File: src/rtl/regfile_sb.sv
// Parametrised register file with same-cycle write bypass and a per-register
// busy scoreboard that tracks multi-cycle producers between issue and writeback.
module regfile_sb #(
  parameter int WIDTH    = 32,
  parameter int DEPTH    = 32,
  parameter int ADDR_W   = $clog2(DEPTH),
  parameter int ZERO_REG = 1,
  parameter int BYPASS   = 1
) (
  input  logic              clk,
  input  logic              rst,
  input  logic [ADDR_W-1:0] read_reg1,
  input  logic [ADDR_W-1:0] read_reg2,
  output logic [WIDTH-1:0]  read_data1,
  output logic [WIDTH-1:0]  read_data2,
  output logic              busy1,
  output logic              busy2,
  input  logic [ADDR_W-1:0] write_reg,
  input  logic              reg_write_flag,
  input  logic [WIDTH-1:0]  data,
  input  logic [ADDR_W-1:0] issue_reg,
  input  logic              issue_flag,
  output logic [ADDR_W:0]   pending_cnt
);

  logic [WIDTH-1:0] regs [DEPTH];
  logic [DEPTH-1:0] busy;
  logic [DEPTH-1:0] busy_next;
  logic [ADDR_W:0]  cnt_next;
  logic             wr_ok;
  logic             iss_ok;
  logic             hit1;
  logic             hit2;

  // An address is usable if it exists and is not the hardwired zero register.
  function automatic logic addr_ok(input logic [ADDR_W-1:0] a);
    return (int'(a) < DEPTH) && !((ZERO_REG != 0) && (a == '0));
  endfunction

  assign wr_ok  = reg_write_flag && addr_ok(write_reg);
  assign iss_ok = issue_flag && addr_ok(issue_reg);
  assign hit1   = (BYPASS != 0) && wr_ok && (write_reg == read_reg1);
  assign hit2   = (BYPASS != 0) && wr_ok && (write_reg == read_reg2);

  // Issue is applied after writeback so a new producer supersedes a completing one.
  always_comb begin
    busy_next = busy;
    if (wr_ok)
      busy_next[write_reg] = 1'b0;
    if (iss_ok)
      busy_next[issue_reg] = 1'b1;
  end

  always_comb begin
    cnt_next = '0;
    for (int i = 0; i < DEPTH; i++)
      cnt_next = cnt_next + {{ADDR_W{1'b0}}, busy_next[i]};
  end

  always_ff @(posedge clk) begin
    if (rst) begin
      for (int i = 0; i < DEPTH; i++)
        regs[i] <= '0;
      busy        <= '0;
      pending_cnt <= '0;
    end else begin
      if (wr_ok)
        regs[write_reg] <= data;
      busy        <= busy_next;
      pending_cnt <= cnt_next;
    end
  end

  // Forwarded write data also means the producer is done, so busy is masked.
  always_comb begin
    read_data1 = '0;
    busy1      = 1'b0;
    read_data2 = '0;
    busy2      = 1'b0;
    if (addr_ok(read_reg1)) begin
      read_data1 = hit1 ? data : regs[read_reg1];
      busy1      = busy[read_reg1] && !hit1;
    end
    if (addr_ok(read_reg2)) begin
      read_data2 = hit2 ? data : regs[read_reg2];
      busy2      = busy[read_reg2] && !hit2;
    end
  end

endmodule
File: config.mk
export PLATFORM = ihp-sg13g2
export DESIGN_NAME = regfile_sb
export DESIGN_NICKNAME = d
export VERILOG_FILES = /design/src/rtl/regfile_sb.sv
export SDC_FILE = /design/constraint.sdc
export NUM_CORES = 2
export LEC_CHECK = 0
export BUFFER_PORTS_ARGS = -buffer_cell sg13g2_buf_4
export CAP_MARGIN = 40
export CORE_MARGIN = 25
export CORE_UTILIZATION = 55
export DETAILED_ROUTE_END_ITERATION = 8
export GPL_ROUTABILITY_DRIVEN = 0
export PLACE_DENSITY_LB_ADDON = 0.2
export SYNTH_ARGS = -nofsm -noshare
export SYNTH_HDL_FRONTEND = slang
export SYNTH_SLANG_ARGS = --single-unit
export TNS_END_PERCENT = 100
File: constraint.sdc
create_clock -name clk -period 6.6 [get_ports clk]
set_clock_uncertainty 0.15 [all_clocks]
set_input_delay 1.98 -clock clk [delete_from_list [all_inputs] [get_ports clk]]
set_output_delay 1.98 -clock clk [all_outputs]
set_load 0.005 [all_outputs]
After elaboration in Yosys (flattened, before gate mapping). Memory sizes are Yosys's and may differ from the RTL's. Cells that the tools add are included. Widths: inputs -> output; s select.

Word-level logic and storage cells: 86. Memory bits (writable): 1024. Register bits after elaboration: 38. Memories kept: 1.

Memories: regs (words 32, bits a word 32, read ports 2, clocked after Yosys merged registers in 0, wr ports 32, RTL line 26) `logic [WIDTH-1:0] regs [DEPTH];`.

Reductions and logical operators: 17. Equal/unequal tests: 2. Mux-type cells: 24. Bitwise operators: 3. Add/sub/neg operators: 31. Magnitude comparators: 6.

Operators by type and width (number): $mux 32 (7); $add 6x1->6 (26); $and 32x32->32 (1); $not 32->32 (1); $or 32x32->32 (1); $reduce_or 32->1 (1); $lt 5x6->1 const B (4); $logic_not 5->1 (4); $mux 1 (12); $bmux 1 s5 (2); $demux 1 s5 (2); $eq 5x5->1 (2); $ge 5x1->1 const B (2); $logic_and 1x1->1 (8); $add 5x1->6 (1); $add 4x1->5 (1); $mux 5 (1); $add 3x1->4 (1); $logic_not 1->1 (4); $add 2x1->3 (1); $add 1x1->2 (1).

Longest topological paths before layout.
Depth in word-level cells: 40. Gate-level depth with buffers: 24.

Worst setup path before layout. Ideal clock, no wire load.

Kind: input to output. Start point: in read_reg1[0]. End point: out read_data1[24]. Buffers on the path: 5. Data arrival time: 3713 ps. Cell stages on the path: 9. Path slack: 757 ps. Path through: buf_1 -> buf_1 -> buf_1 -> buf_1 -> buf_1 -> mux4_1 -> o21ai_1 -> nor4_1 -> a21o_1.

Cells in the longest elaborated chain, start to end: 4. Elaborated cells on any way between the ends: 6.

Ends and longest elaborated chain: from (decl) (RTL line 12) `input logic [ADDR_W-1:0] read_reg1,`; parallel branches: the longest is 3 deep, another holds $mem_v2 32x32; $mux 32 (*) (RTL line 80) `if (addr_ok(read_reg1)) begin`; to (decl) (RTL line 14) `output logic [WIDTH-1:0] read_data1,`.

Every way passes the cells marked *.

Final worst setup path.
Start point: in read_reg1[2]. End point: out read_data1[15].

Same word-level chain as after synthesis.

==> results.yml <==
placement:
  port_buffers: 127
  post-place-ws_ns: 0.2786
  place_hpwl_um: 267600
clocking:
  cts_hold_buf: 0
  clk_latency_ns: 0.41
  cts_made_buffers: 178
  cts_htree_levels: 5
  clk_pin_slew_worst_paths_ns: 0.03
  cts_setup_buffers: 0
  cts-root-buf: "buf_16"
  cts_tree: "done"
  clock-sinks: 1029
  cts_buffer_depth: 4
  cts_resized: 0
setup_path:
  start_kind: "input port"
  cp-end-kind: "primary output"
  worstPathCellList: "buf_4 -> buf_1 -> buf_1 -> buf_1 -> buf_1 -> mux4_1 -> nor2_1 -> o21ai_1 -> o21ai_1 -> nor4_1 -> a21o_1 -> buf_4"
  path_common_cell: "buf_1"
  rrSetupSlack_ns: 3.48
  crit_slowest_cell: "nor4_1"
  crit_arrival_ns: 4.25
  timing.rr.start: "busy[15]"
  critPathRequiredTime_ns: 4.47
  crit_family: "buffers and inverters"
  crit_buf_inv: 6
  critPathMaxFanout: 8
  crit-reg2reg-capture: "pending_cnt[3]"
  worstRegToRegCells: 14
  critPathKind: "in -> out"
  slowest_delay_ns: 0.35
power_and_ir_drop:
  vdd_ir_drop_max_v: 0.005983
  p_seq_frac: 0.543
  clockPowerShare: 0.384
  p_comb_frac: 0.073
  p_int_w: 0.01295
  leakage_nw: 5178
  swShare: 0.1763
  switchingPower_w: 0.002773
  power_density_nw_per_um2: 119.8
timing:
  setup_slack_ns: 0.2158
  rsz0062_at_grt: "false"
  worst-slew-pin-transition_ns: 1.589
  setup_violations: 0
  max_slew_margin: 0.3664
  drv_slew: 0
  timing.final.crit_period_ns: 6.384
  fmax_mhz: 156.6
  finalHoldViolations: 0
  tns_ns: 0
  drv_fanout: 2
  fin_crit_sh: 0.9673
logic_synthesis:
  synth_ff_type: "dfrbpq_1"
  avgSynthCellArea_um2: 16.45
  synthTopCellsByArea: "dfrbpq_1, mux4_1, nand2_1"
  syn-cell-area_um2: 112600
  synth-seq-cells: 1029
  yosys_warnings: 1
  ys_seq_area_frac: 0.4478
  synth_top_area_share: 0.4478
  postSynthCellCount: 6846
  synth_largest_area_cell: "dfrbpq_1"
  yosysUniqueCellTypes: 35
global_routing:
  grt_util_metal2: 0.3978
  antenna_found_initial: 5
  metal4_usage: 0.02156
  grt_util_metal3: 0.2792
  grt_pass1_vias: 55210
  overflow: 0
  grt_first_pass_wirelength_um: 486300
  grt_max_degree: 17
  grt_use_total: 0.1723
  top_usage_layer: "Metal2"
run:
  cap_viol_max_count: 0
routing:
  drc: 0
  wire_per_inst_um: 41.51
  drtPass1Iterations: 5
  routed_via_density: 7.140
  drt_wl_total_um: 347100
  antenna_left: 0
  vias: 59700
  drtIter0Drc: 5738
layout:
  layout-area-overhead-vs-synth_pct: 16.67
  multi_input_area_um2: 55610
  regArea_um2: 50410
  nFillCells: 9941
  finish.net_count: 8415
  final_layout_size_suffix_gt1_frac: 0.04809
die:
  die-area_um2: 252400
  taps: 0
  die_w_um: 502.4
  rows: 119
  die_h_um: 502.4
  core-area_um2: 203200
  boundaryPins: 128
  start_util: 0.5541
hold_path:
  hold_path_end: "regs[2][10]"
  hold-path-cell-count: 2
  hp-start: "regs[2][10]"
  hp-class: "reg -> reg"
run_status:
  failed_checks: "max-fanout violations"
  status: "complete, but fails checks"
-- tightest hold or removal path: stages, from the launching register on --
cell and delay [ns]:
dfrbpq_1 0.18, nand2_1 0.04, o21ai_1 0.05
-- metal layers --
layer / wire, um / up-vias / share of wire
Metal2: 152700 / 28660 / 0.44
Metal1: - / 26920 / -
Metal4: 35390 / 183 / 0.10
Metal3: 156200 / 3939 / 0.45
Metal5: 2746 / - / 0.0079
-- cell families after synthesis --
group / share of synthesized area
compound gates: 0.1425
xor+xnor: 0.008381
buf+inv: 0.05823
flops: 0.4478
mux: 0.1677
other cells: 0.0001289
simple gates: 0.1753
-- state kept, by name (all words and copies together), names as in the netlist --
signal,flops
regs,992
busy,31
pending_cnt,6
-- synth_stat cells, types with 23 or more instances --
cell type and n:
a21oi_1 1137, nor2_1 167, nor4_1 23, nand2b_1 42, inv_1 48, and2_1 40
nand2_1 2109, mux4_1 414, a221oi_1 73, nand3_1 42, dfrbpq_1 1029, nor2b_1 111
mux2_1 171, o21ai_1 285, nor3_1 23, xnor2_1 47, a22oi_1 165, buf_1 777
-- metrics by stage --
stage	total power (W)	utilization	hold WS, ns	area (um^2)	instances
after CTS	0.01562	0.6464	0.1568	131300	8359
after floorplan	0.009362	-	0.1315	120000	7874
after global placement	0.009703	0.6064	0.1442	123200	8179
after global routing	0.01595	0.6465	0.1735	131300	8360
after detailed placement	0.009714	0.6064	0.1485	123200	8179
final	0.01573	0.6465	0.1559	131400	8361
-- worst max-delay path by stage --
stage / startpoint / end / slack [ns] / depth (start not counted)
detailed placement: read_reg1[2] / read_data1[15] / 0.28 / 12
CTS: read_reg1[2] / read_data1[15] / 0.26 / 12
global placement: read_reg1[2] / read_data1[15] / 0.32 / 12
global route: read_reg1[2] / read_data1[15] / 0.05 / 12
finish: read_reg1[2] / read_data1[15] / 0.22 / 12
floorplan: read_reg1[0] / read_data1[24] / 0.76 / 9
-- area by class of cell --
cell class                      instances  share of cell area
Multi-Input combinational cell       4941              0.4234
Sequential cell                      1029              0.3838
Timing Repair Buffer                 1131             0.07189
Clock buffer                          180             0.06199
Tie cell                             1030             0.05691
Inverter                               48            0.001989
Antenna cell                            2          0.00008288
-- power groups by stage --
stage / Clock (W) / Combinational (W) / Sequential, W
after global placement: 0 / 0.00110 / 0.00860
after global routing: 0.00620 / 0.00121 / 0.00854
final: 0.00604 / 0.00115 / 0.00854
after CTS: 0.00597 / 0.00111 / 0.00854
after detailed placement: 0 / 0.00111 / 0.00861
after floorplan: 0 / 0.000767 / 0.00860
-- placed cells by master (no fill, tap or decap) --
cell,Yosys,routed
nand2b_1,42,42
or4_1,3,3
tielo,1,1
tiehi,1,1029
nor3_1,23,23
a21o_1,20,20
inv_1,48,48
or2_1,12,12
nand2_1,2109,2109
a21oi_2,3,3
nor2b_1,111,111
or3_1,11,11
nor2_1,167,167
buf_1,777,917
a21oi_1,1137,1137
buf_4,20,142
nor4_1,23,23
mux2_1,171,171
xnor2_1,47,47
and2_1,40,40
nor2_2,1,1
nand3_1,42,42
nor4_2,2,2
o21ai_1,285,285
nand3b_1,3,3
a22oi_1,165,165
a221oi_1,73,73
mux4_1,414,414
buf_8,7,6
nor2b_2,2,2
xor2_1,18,18
antennanp,0,2
nand4_1,9,9
buf_2,22,67
dfrbpq_1,1029,1029
and4_1,8,8
buf_16,0,179
Power figures use the tool's default switching activity.
